==> src/rtl/aead_stream_framer_if.sv <==
// Bundle of host, keystream and core-channel signals around the AEAD framer.
// Latency: none, wires only.
// Backpressure: valid/ready pairs. Each valid is held with stable data until its ready is seen.
interface aead_stream_framer_if #(
  parameter int LEN_W = 32
);
  logic             start;
  logic [LEN_W-1:0] aad_bytes;
  logic [LEN_W-1:0] pld_bytes;
  logic             dec;
  logic             busy;
  logic             done;
  logic             in_valid;
  logic             in_ready;
  logic [127:0]     in_data;
  logic             out_valid;
  logic             out_ready;
  logic [127:0]     out_data;
  logic [15:0]      out_keep;
  logic             ks_req;
  logic             ks_valid;
  logic [511:0]     ks_data;
  logic             aad_valid;
  logic             aad_ready;
  logic [127:0]     aad_data;
  logic [15:0]      aad_keep;
  logic             pld_valid;
  logic             pld_ready;
  logic [127:0]     pld_data;
  logic [15:0]      pld_keep;
  logic             len_valid;
  logic             len_ready;
  logic [127:0]     len_block;

  // Framer side: it initiates every transfer toward the core.
  modport master (
    input  start, aad_bytes, pld_bytes, dec, in_valid, in_data, out_ready,
           ks_valid, ks_data, aad_ready, pld_ready, len_ready,
    output busy, done, in_ready, out_valid, out_data, out_keep, ks_req,
           aad_valid, aad_data, aad_keep, pld_valid, pld_data, pld_keep,
           len_valid, len_block
  );

  // Host and core side.
  modport slave (
    output start, aad_bytes, pld_bytes, dec, in_valid, in_data, out_ready,
           ks_valid, ks_data, aad_ready, pld_ready, len_ready,
    input  busy, done, in_ready, out_valid, out_data, out_keep, ks_req,
           aad_valid, aad_data, aad_keep, pld_valid, pld_data, pld_keep,
           len_valid, len_block
  );
endinterface

==> src/rtl/aead_stream_framer.sv <==
// Frames a byte-counted AAD+payload message into core aad/pld/len beats and XORs the payload with keystream.
// Latency: 1 cycle from an in handshake to aad or pld/out valid; ks_req 1 cycle after the final AAD handoff.
// Backpressure: in_ready is withheld until the downstream output registers are free. Valids hold until ready.
module aead_stream_framer #(
  parameter int LEN_W = 32
) (
  input logic                 clk,
  input logic                 rst_n,
  aead_stream_framer_if.master bus
);
  localparam int CNT_W = LEN_W - 3;

  typedef enum logic [2:0] {IDLE, AAD, KS_REQ, KS_WAIT, PLD, LEN, DONE} state_t;

  state_t           state, state_nxt;
  logic [LEN_W-1:0] aad_len, pld_len;
  logic             dec_r;
  logic [CNT_W-1:0] aad_cnt, pld_cnt;
  logic [CNT_W-1:0] n_a, n_p;
  logic [511:0]     ks_r;
  logic [1:0]       lane;
  logic             aad_vld_q, pld_vld_q, out_vld_q;
  logic [127:0]     aad_dat_q, pld_dat_q, out_dat_q;
  logic [15:0]      aad_keep_q, pld_keep_q, out_keep_q;
  logic             aad_acc, pld_acc;
  logic [15:0]      keep_a, keep_p;
  logic [127:0]     lane_dat, in_aad, in_pt, in_ct;

  // Number of 128-bit beats needed for a byte count.
  function automatic logic [CNT_W-1:0] beats(input logic [LEN_W-1:0] b);
    return CNT_W'(b >> 4) + CNT_W'(|b[3:0]);
  endfunction

  // Keep mask for beat idx of n. Only the last beat can be partial.
  function automatic logic [15:0] keep_of(input logic [CNT_W-1:0] idx,
                                          input logic [CNT_W-1:0] n,
                                          input logic [LEN_W-1:0] b);
    if ((idx == n - CNT_W'(1)) && (b[3:0] != 4'd0))
      return (16'd1 << b[3:0]) - 16'd1;
    return 16'hFFFF;
  endfunction

  // Expand byte-enable bits to a 128-bit data mask.
  function automatic logic [127:0] byte_mask(input logic [15:0] k);
    logic [127:0] m;
    m = '0;
    for (int i = 0; i < 16; i++) m[8*i +: 8] = {8{k[i]}};
    return m;
  endfunction

  assign n_a      = beats(aad_len);
  assign n_p      = beats(pld_len);
  assign keep_a   = keep_of(aad_cnt, n_a, aad_len);
  assign keep_p   = keep_of(pld_cnt, n_p, pld_len);
  assign lane_dat = ks_r[{lane, 7'd0} +: 128];
  assign in_aad   = bus.in_data & byte_mask(keep_a);
  assign in_pt    = bus.in_data & byte_mask(keep_p);
  assign in_ct    = (bus.in_data ^ lane_dat) & byte_mask(keep_p);

  assign bus.aad_valid = aad_vld_q;
  assign bus.aad_data  = aad_dat_q;
  assign bus.aad_keep  = aad_keep_q;
  assign bus.pld_valid = pld_vld_q;
  assign bus.pld_data  = pld_dat_q;
  assign bus.pld_keep  = pld_keep_q;
  assign bus.out_valid = out_vld_q;
  assign bus.out_data  = out_dat_q;
  assign bus.out_keep  = out_keep_q;

  // State register.
  always_ff @(posedge clk or negedge rst_n) begin
    if (!rst_n) state <= IDLE;
    else        state <= state_nxt;
  end

  // Next state plus the handshake and strobe outputs decoded from state.
  always_comb begin
    state_nxt     = state;
    bus.in_ready  = 1'b0;
    bus.ks_req    = 1'b0;
    bus.done      = 1'b0;
    bus.busy      = (state != IDLE) && (state != DONE);
    bus.len_valid = 1'b0;
    bus.len_block = '0;
    aad_acc       = 1'b0;
    pld_acc       = 1'b0;
    case (state)
      IDLE: begin
        if (bus.start) begin
          if (bus.aad_bytes != '0)      state_nxt = AAD;
          else if (bus.pld_bytes != '0) state_nxt = KS_REQ;
          else                          state_nxt = LEN;
        end
      end
      AAD: begin
        bus.in_ready = (aad_cnt < n_a) && (!aad_vld_q || bus.aad_ready);
        aad_acc      = bus.in_ready && bus.in_valid;
        if ((aad_cnt == n_a) && aad_vld_q && bus.aad_ready)
          state_nxt = (n_p != '0) ? KS_REQ : LEN;
      end
      KS_REQ: begin
        bus.ks_req = 1'b1;
        state_nxt  = KS_WAIT;
      end
      KS_WAIT: begin
        if (bus.ks_valid) state_nxt = PLD;
      end
      PLD: begin
        if (pld_cnt < n_p) begin
          bus.in_ready = (!out_vld_q || bus.out_ready) && (!pld_vld_q || bus.pld_ready);
          pld_acc      = bus.in_ready && bus.in_valid;
          // The last lane is used up but beats remain, so fetch the next block.
          if (pld_acc && (lane == 2'd3) && (pld_cnt + CNT_W'(1) < n_p))
            state_nxt = KS_REQ;
        end else if (!out_vld_q && !pld_vld_q) begin
          state_nxt = LEN;
        end
      end
      LEN: begin
        bus.len_valid = 1'b1;
        bus.len_block = {64'(pld_len), 64'(aad_len)};
        if (bus.len_ready) state_nxt = DONE;
      end
      DONE: begin
        bus.done  = 1'b1;
        state_nxt = IDLE;
      end
      default: state_nxt = IDLE;
    endcase
  end

  // Message context, keystream latch and the aad/pld/out output registers.
  always_ff @(posedge clk or negedge rst_n) begin
    if (!rst_n) begin
      aad_len    <= '0;
      pld_len    <= '0;
      dec_r      <= 1'b0;
      aad_cnt    <= '0;
      pld_cnt    <= '0;
      ks_r       <= '0;
      lane       <= 2'd0;
      aad_vld_q  <= 1'b0;
      aad_dat_q  <= '0;
      aad_keep_q <= '0;
      pld_vld_q  <= 1'b0;
      pld_dat_q  <= '0;
      pld_keep_q <= '0;
      out_vld_q  <= 1'b0;
      out_dat_q  <= '0;
      out_keep_q <= '0;
    end else begin
      if ((state == IDLE) && bus.start) begin
        aad_len <= bus.aad_bytes;
        pld_len <= bus.pld_bytes;
        dec_r   <= bus.dec;
        aad_cnt <= '0;
        pld_cnt <= '0;
      end

      if (aad_acc) begin
        aad_dat_q  <= in_aad;
        aad_keep_q <= keep_a;
        aad_vld_q  <= 1'b1;
        aad_cnt    <= aad_cnt + CNT_W'(1);
      end else if (aad_vld_q && bus.aad_ready) begin
        aad_vld_q <= 1'b0;
      end

      if ((state == KS_WAIT) && bus.ks_valid) begin
        ks_r <= bus.ks_data;
        lane <= 2'd0;
      end

      // Poly1305 always sees ciphertext. For decrypt that is the input itself.
      if (pld_acc) begin
        out_dat_q  <= in_ct;
        out_keep_q <= keep_p;
        out_vld_q  <= 1'b1;
        pld_dat_q  <= dec_r ? in_pt : in_ct;
        pld_keep_q <= keep_p;
        pld_vld_q  <= 1'b1;
        lane       <= lane + 2'd1;
        pld_cnt    <= pld_cnt + CNT_W'(1);
      end else begin
        if (out_vld_q && bus.out_ready) out_vld_q <= 1'b0;
        if (pld_vld_q && bus.pld_ready) pld_vld_q <= 1'b0;
      end
    end
  end
endmodule

==> src/flat_wrapper.sv <==
// flat-port wrapper written by rule: the top's interface ports become plain ports
module aead_stream_framer_flat 
#(
  parameter int LEN_W = 32
)
  (clk, rst_n, bus_start, bus_aad_bytes, bus_pld_bytes, bus_dec, bus_in_valid, bus_in_data, bus_out_ready, bus_ks_valid, bus_ks_data, bus_aad_ready, bus_pld_ready, bus_len_ready, bus_busy, bus_done, bus_in_ready, bus_out_valid, bus_out_data, bus_out_keep, bus_ks_req, bus_aad_valid, bus_aad_data, bus_aad_keep, bus_pld_valid, bus_pld_data, bus_pld_keep, bus_len_valid, bus_len_block);
  aead_stream_framer_if #(.LEN_W(LEN_W)) bus_i ();
  input logic clk;
  input logic rst_n;
  input wire logic [$bits(bus_i.start)-1:0] bus_start;
  input wire logic [$bits(bus_i.aad_bytes)-1:0] bus_aad_bytes;
  input wire logic [$bits(bus_i.pld_bytes)-1:0] bus_pld_bytes;
  input wire logic [$bits(bus_i.dec)-1:0] bus_dec;
  input wire logic [$bits(bus_i.in_valid)-1:0] bus_in_valid;
  input wire logic [$bits(bus_i.in_data)-1:0] bus_in_data;
  input wire logic [$bits(bus_i.out_ready)-1:0] bus_out_ready;
  input wire logic [$bits(bus_i.ks_valid)-1:0] bus_ks_valid;
  input wire logic [$bits(bus_i.ks_data)-1:0] bus_ks_data;
  input wire logic [$bits(bus_i.aad_ready)-1:0] bus_aad_ready;
  input wire logic [$bits(bus_i.pld_ready)-1:0] bus_pld_ready;
  input wire logic [$bits(bus_i.len_ready)-1:0] bus_len_ready;
  output wire logic [$bits(bus_i.busy)-1:0] bus_busy;
  output wire logic [$bits(bus_i.done)-1:0] bus_done;
  output wire logic [$bits(bus_i.in_ready)-1:0] bus_in_ready;
  output wire logic [$bits(bus_i.out_valid)-1:0] bus_out_valid;
  output wire logic [$bits(bus_i.out_data)-1:0] bus_out_data;
  output wire logic [$bits(bus_i.out_keep)-1:0] bus_out_keep;
  output wire logic [$bits(bus_i.ks_req)-1:0] bus_ks_req;
  output wire logic [$bits(bus_i.aad_valid)-1:0] bus_aad_valid;
  output wire logic [$bits(bus_i.aad_data)-1:0] bus_aad_data;
  output wire logic [$bits(bus_i.aad_keep)-1:0] bus_aad_keep;
  output wire logic [$bits(bus_i.pld_valid)-1:0] bus_pld_valid;
  output wire logic [$bits(bus_i.pld_data)-1:0] bus_pld_data;
  output wire logic [$bits(bus_i.pld_keep)-1:0] bus_pld_keep;
  output wire logic [$bits(bus_i.len_valid)-1:0] bus_len_valid;
  output wire logic [$bits(bus_i.len_block)-1:0] bus_len_block;
  assign bus_i.start = bus_start;
  assign bus_i.aad_bytes = bus_aad_bytes;
  assign bus_i.pld_bytes = bus_pld_bytes;
  assign bus_i.dec = bus_dec;
  assign bus_i.in_valid = bus_in_valid;
  assign bus_i.in_data = bus_in_data;
  assign bus_i.out_ready = bus_out_ready;
  assign bus_i.ks_valid = bus_ks_valid;
  assign bus_i.ks_data = bus_ks_data;
  assign bus_i.aad_ready = bus_aad_ready;
  assign bus_i.pld_ready = bus_pld_ready;
  assign bus_i.len_ready = bus_len_ready;
  assign bus_busy = bus_i.busy;
  assign bus_done = bus_i.done;
  assign bus_in_ready = bus_i.in_ready;
  assign bus_out_valid = bus_i.out_valid;
  assign bus_out_data = bus_i.out_data;
  assign bus_out_keep = bus_i.out_keep;
  assign bus_ks_req = bus_i.ks_req;
  assign bus_aad_valid = bus_i.aad_valid;
  assign bus_aad_data = bus_i.aad_data;
  assign bus_aad_keep = bus_i.aad_keep;
  assign bus_pld_valid = bus_i.pld_valid;
  assign bus_pld_data = bus_i.pld_data;
  assign bus_pld_keep = bus_i.pld_keep;
  assign bus_len_valid = bus_i.len_valid;
  assign bus_len_block = bus_i.len_block;
  aead_stream_framer #(.LEN_W(LEN_W)) u_core (.clk(clk), .rst_n(rst_n), .bus(bus_i));
endmodule
==> config.mk <==
export PLATFORM = ihp-sg13g2
export DESIGN_NAME = aead_stream_framer_flat
export DESIGN_NICKNAME = d
export VERILOG_FILES = /design/src/rtl/aead_stream_framer_if.sv /design/src/rtl/aead_stream_framer.sv /design/src/flat_wrapper.sv
export SDC_FILE = /design/constraint.sdc
export NUM_CORES = 2
export LEC_CHECK = 0
export BUFFER_PORTS_ARGS = -buffer_cell sg13g2_buf_2
export CORE_MARGIN = 20
export CORE_UTILIZATION = 35
export CTS_CLUSTER_SIZE = 6
export DETAILED_ROUTE_END_ITERATION = 16
export GPL_ROUTABILITY_DRIVEN = 0
export PLACE_DENSITY_LB_ADDON = 0.15
export SYNTH_ARGS = -nofsm -noshare
export SYNTH_HDL_FRONTEND = slang
export SYNTH_SLANG_ARGS = --single-unit
==> constraint.sdc <==
create_clock -name clk -period 3.2 [get_ports clk]
set_input_delay 0.48 -clock clk [delete_from_list [all_inputs] [get_ports clk]]
set_output_delay 0.48 -clock clk [all_outputs]
set_load 0.02 [all_outputs]
==> results.md <==
* Total GRT Usage at 12.0%
* Syn Inst Count at 5696
* Fin Clk Skew at between 0.04 and 0.05 ns
* Congestion Overflow GR at 0
* Reg2Reg Setup Slack at 0.15 ns
* End of the critical path: bus_in_ready
* Max-fanout violation count at 1
* Initial core utilization at about 35%
* FP Rows at ~140
* Worst VDD drop at approximately 10 mV
* Status: finished, violations left
* Drt wl/cell at approximately 45 um
* Routed vias at 48600
* Metal3 Use GR at approximately 22%
* Buffers added on ports at 1217
* Remaining antenna violation count after routing at 0
* PD cells at 498 mW/mm^2
* TritonCTS clock tree: built
* GR Util Metal4 at less than 1%
* Crit path depth at 16
* CP Class: flop to output port
* DRC violations left at 0
* Slowest stage delay, CP at between 0.2 and 0.3 ns
* Fin. max-slew vios at 0
* Cts bufs inserted at 226
* CTS sink cnt at 1059
* Area grow syn2layout at 24.2%
* Pin count of the biggest net entering global routing at 17
* Critical Path, Cell by Cell: buf_4 -> and4_2 -> buf_2 -> nand4_1 -> buf_2 -> buf_2 -> a22oi_1 -> and4_1 -> a221oi_1 -> or4_1 -> a221oi_1 -> buf_2 -> buf_1 -> nor2_2 -> o21ai_1 -> buf_4
* Failing checks: fanout limit, setup timing
* Nets at 8270
* Filler Cells Inserted at roughly 18000
* Die area at 0.348 mm^2
* Synth warn at 1
* Num ports at 1282
* Setup crit start kind: flop
* Register area share after synthesis at approximately 50%
* Worst R2R Start: u_core.pld_len[7]
* Top-count cell post-synth: dfrbpq_1
* Synthesized area per cell at 18.6 um^2
* WL final at 339000 um
* RSZ-0062 raised after global routing: yes
* Metal2 Usage GRT at 26.5%
* Static leakage at 11400 nW
* Final setup fails at 1
* Commonest cells post-synth: dfrbpq_1, mux2_1, o21ai_1
* Vias in the first global route at 51300
* Pwr Total at around 0.065 W
* Dpl cells at 7193
* Synth top area share at between 40% and 50%
* Clock Path Buffers at 4
* CP Capture Type: output port
* Worst Path Required at 2.72 ns
* DPL Wire Length at 285000 um
* Max-Cap Viols at 0
* Worst Reg-to-Reg Cells at 21
* Die X at slightly below 600 um
* Worst hold path class: input port to flop
* Clk pin slew, worst setup/hold paths at 0.03 ns
* Crit. Startpoint: u_core.pld_len[7]
* Initial DRC Count at 2499
* Grt peak-use layer: Metal2
* Vias per cell at 6.41
* Tap Cells at 0
* End of the worst register-to-register path: u_core.bus.out_data[2]
* Final hold vios at 0
* Period utilisation layout at 100%
* Core area at 0.299 mm^2
* Yosys cell types at 39
* Crit path buf inv count at 7
* Area leader, netlist: dfrbpq_1
* Die height at a little under 600 um
* First-pass GRT wire length at between 400000 and 500000 um
* Slew margin rel. at 71.9%
* Final min period at 3.22 ns
* Critical-path top delay cell: or4_1
* CP most frequent cell: buf_2
* Final WS setup at -0.0157 ns
* Share of cells above drive strength 1 at about a quarter
* Initial antenna violation count at 2
* Synth top area cells: dfrbpq_1, mux2_1, mux4_1
* Placed Area at 0.118 mm^2
* Critical Path Fanout Max at 8
* Critical path arrival at roughly 2.7 ns
* Final instance area at approximately 0.13 mm^2
* Flops & latches, synth at between 1000 and 1500
* H-Tree Level Count at 5
* Dominant synthesized flop cell: dfrbpq_1
* Non-Filler Instances at 7572
* Drt pass-1 iters at 5
* FMAX at 311 MHz
* Latest clock arrival within the worst-skew pair at 0.46 ns
* TNS Setup at -0.0157 ns
* Top delay family on crit path: buffers and inverters
* Least-Margin Pin Slew at 0.704 ns
* Root Buffer: buf_16
* Cell Area, Synth at roughly 0.11 mm^2
## how the worst min path moves through the flow
| stage | to | start | slack [ns] | depth (start not counted) |
|---|---|---|---|---|
| final | u_core.ks_r[511] | bus_ks_data[511] | 0.22 | 2 |
| after global routing | u_core.pld_len[25] | bus_pld_bytes[25] | 0.00001 | 2 |
| after CTS | u_core.ks_r[386] | bus_ks_data[386] | 0.02 | 2 |
| after detailed placement | u_core.bus.aad_keep[0] | u_core.bus.aad_keep[0] | 0.27 | 1 |
| after global placement | u_core.bus.aad_data[29] | u_core.bus.aad_data[29] | 0.27 | 2 |
| after floorplan | u_core.ks_r[128] | u_core.ks_r[128] | 0.30 | 1 |
## layout make-up
cell class	count	area (um^2)	share of cell area, %
multi-input cells	3746	46100	35.1
inverters	211	1150	0.876
tie cells	64	464	0.354
repair buffers	2248	20800	15.8
clock buffers	242	11000	8.34
flip-flops and latches	1059	51900	39.5
diodes	2	10.9	0.00829
## power breakdown
part           total, W  internal, W  switching [W]
clock network    0.0158       0.0110        0.00488
logic            0.0204      0.00968         0.0107
registers        0.0291       0.0263        0.00281
## registers in the layout, indices dropped and copies added, names as in the netlist
name / cells
u_core.bus.aad_data: 128
u_core.bus.aad_keep: 16
u_core.state: 3
u_core.aad_len: 32
u_core.bus.aad_valid: 1
u_core.bus.pld_keep: 16
u_core.bus.pld_valid: 1
u_core.bus.out_valid: 1
u_core.dec_r: 1
u_core.bus.pld_data: 128
u_core.lane: 2
u_core.ks_r: 512
u_core.aad_cnt: 29
u_core.pld_cnt: 29
u_core.pld_len: 32
u_core.bus.out_data: 128
## kinds of logic after synthesis
group,count (synthesis),synth area share (%)
multiplexers,768,15.6
flip-flops,1059,49.0
AO/OA/AOI/OAI,911,8.45
other,1,0.00686
AND/OR/NAND/NOR,1692,14.2
XOR/XNOR,375,5.15
buffers and inverters,890,7.59
## what timing repair did
action | CTS | global route
hold endpoints to repair | 0 | 46
setup buffers | 44 | 46
setup endpoints to repair | 220 | 359
resized for setup | 57 | 75
pin swaps | 40 | 45
hold buffers | 0 | 46
## cells in the final DEF, fill, tap and decap left out, types with 21 or more instances in the layout
cell | Yosys | layout
buf_4 | 113 | 49
and2_1 | 149 | 146
a21o_1 | 98 | 97
xnor2_1 | 326 | 326
nor2_1 | 393 | 388
or2_1 | 26 | 25
a21oi_1 | 275 | 270
xor2_1 | 49 | 49
buf_2 | 98 | 1372
nor4_1 | 62 | 55
or4_1 | 24 | 24
nand2_1 | 338 | 335
buf_1 | 411 | 716
and4_1 | 32 | 26
a22oi_1 | 32 | 32
nor3_1 | 110 | 105
buf_8 | 56 | 59
a221oi_1 | 46 | 46
and3_1 | 21 | 21
nor2b_1 | 140 | 139
nand2b_1 | 74 | 74
mux2_1 | 640 | 640
buf_16 | 1 | 248
dlygate4sd3_1 | 0 | 46
tielo | 1 | 64
inv_1 | 211 | 210
nand4_1 | 91 | 91
nand3_1 | 184 | 184
mux4_1 | 128 | 128
o21ai_1 | 458 | 458
dfrbpq_1 | 1059 | 1044
## per-layer routing
| metal | vias to the layer above | routed length [um] |
|---|---|---|
| Metal1 | 24200 | - |
| Metal4 | 4 | 6970 |
| Metal3 | 889 | 166000 |
| Metal2 | 23500 | 166000 |
| Metal5 | - | 24 |
## stage by stage
| stage | hold WS [ns] | util, % | setup slack (ns) |
|---|---|---|---|
| 2_1_floorplan | 0.299 | - | 0.704 |
| 3_5_place_dp | 0.275 | 39.6 | -0.164 |
| 5_1_grt | 0.0000139 | 43.9 | -0.407 |
| 4_1_cts | 0.0192 | 43.5 | -0.0860 |
| 3_3_place_gp | 0.272 | 39.6 | -0.102 |
| 6_report | 0.217 | 43.9 | -0.0157 |
No activity file was read; power rests on OpenSTA's default activity.
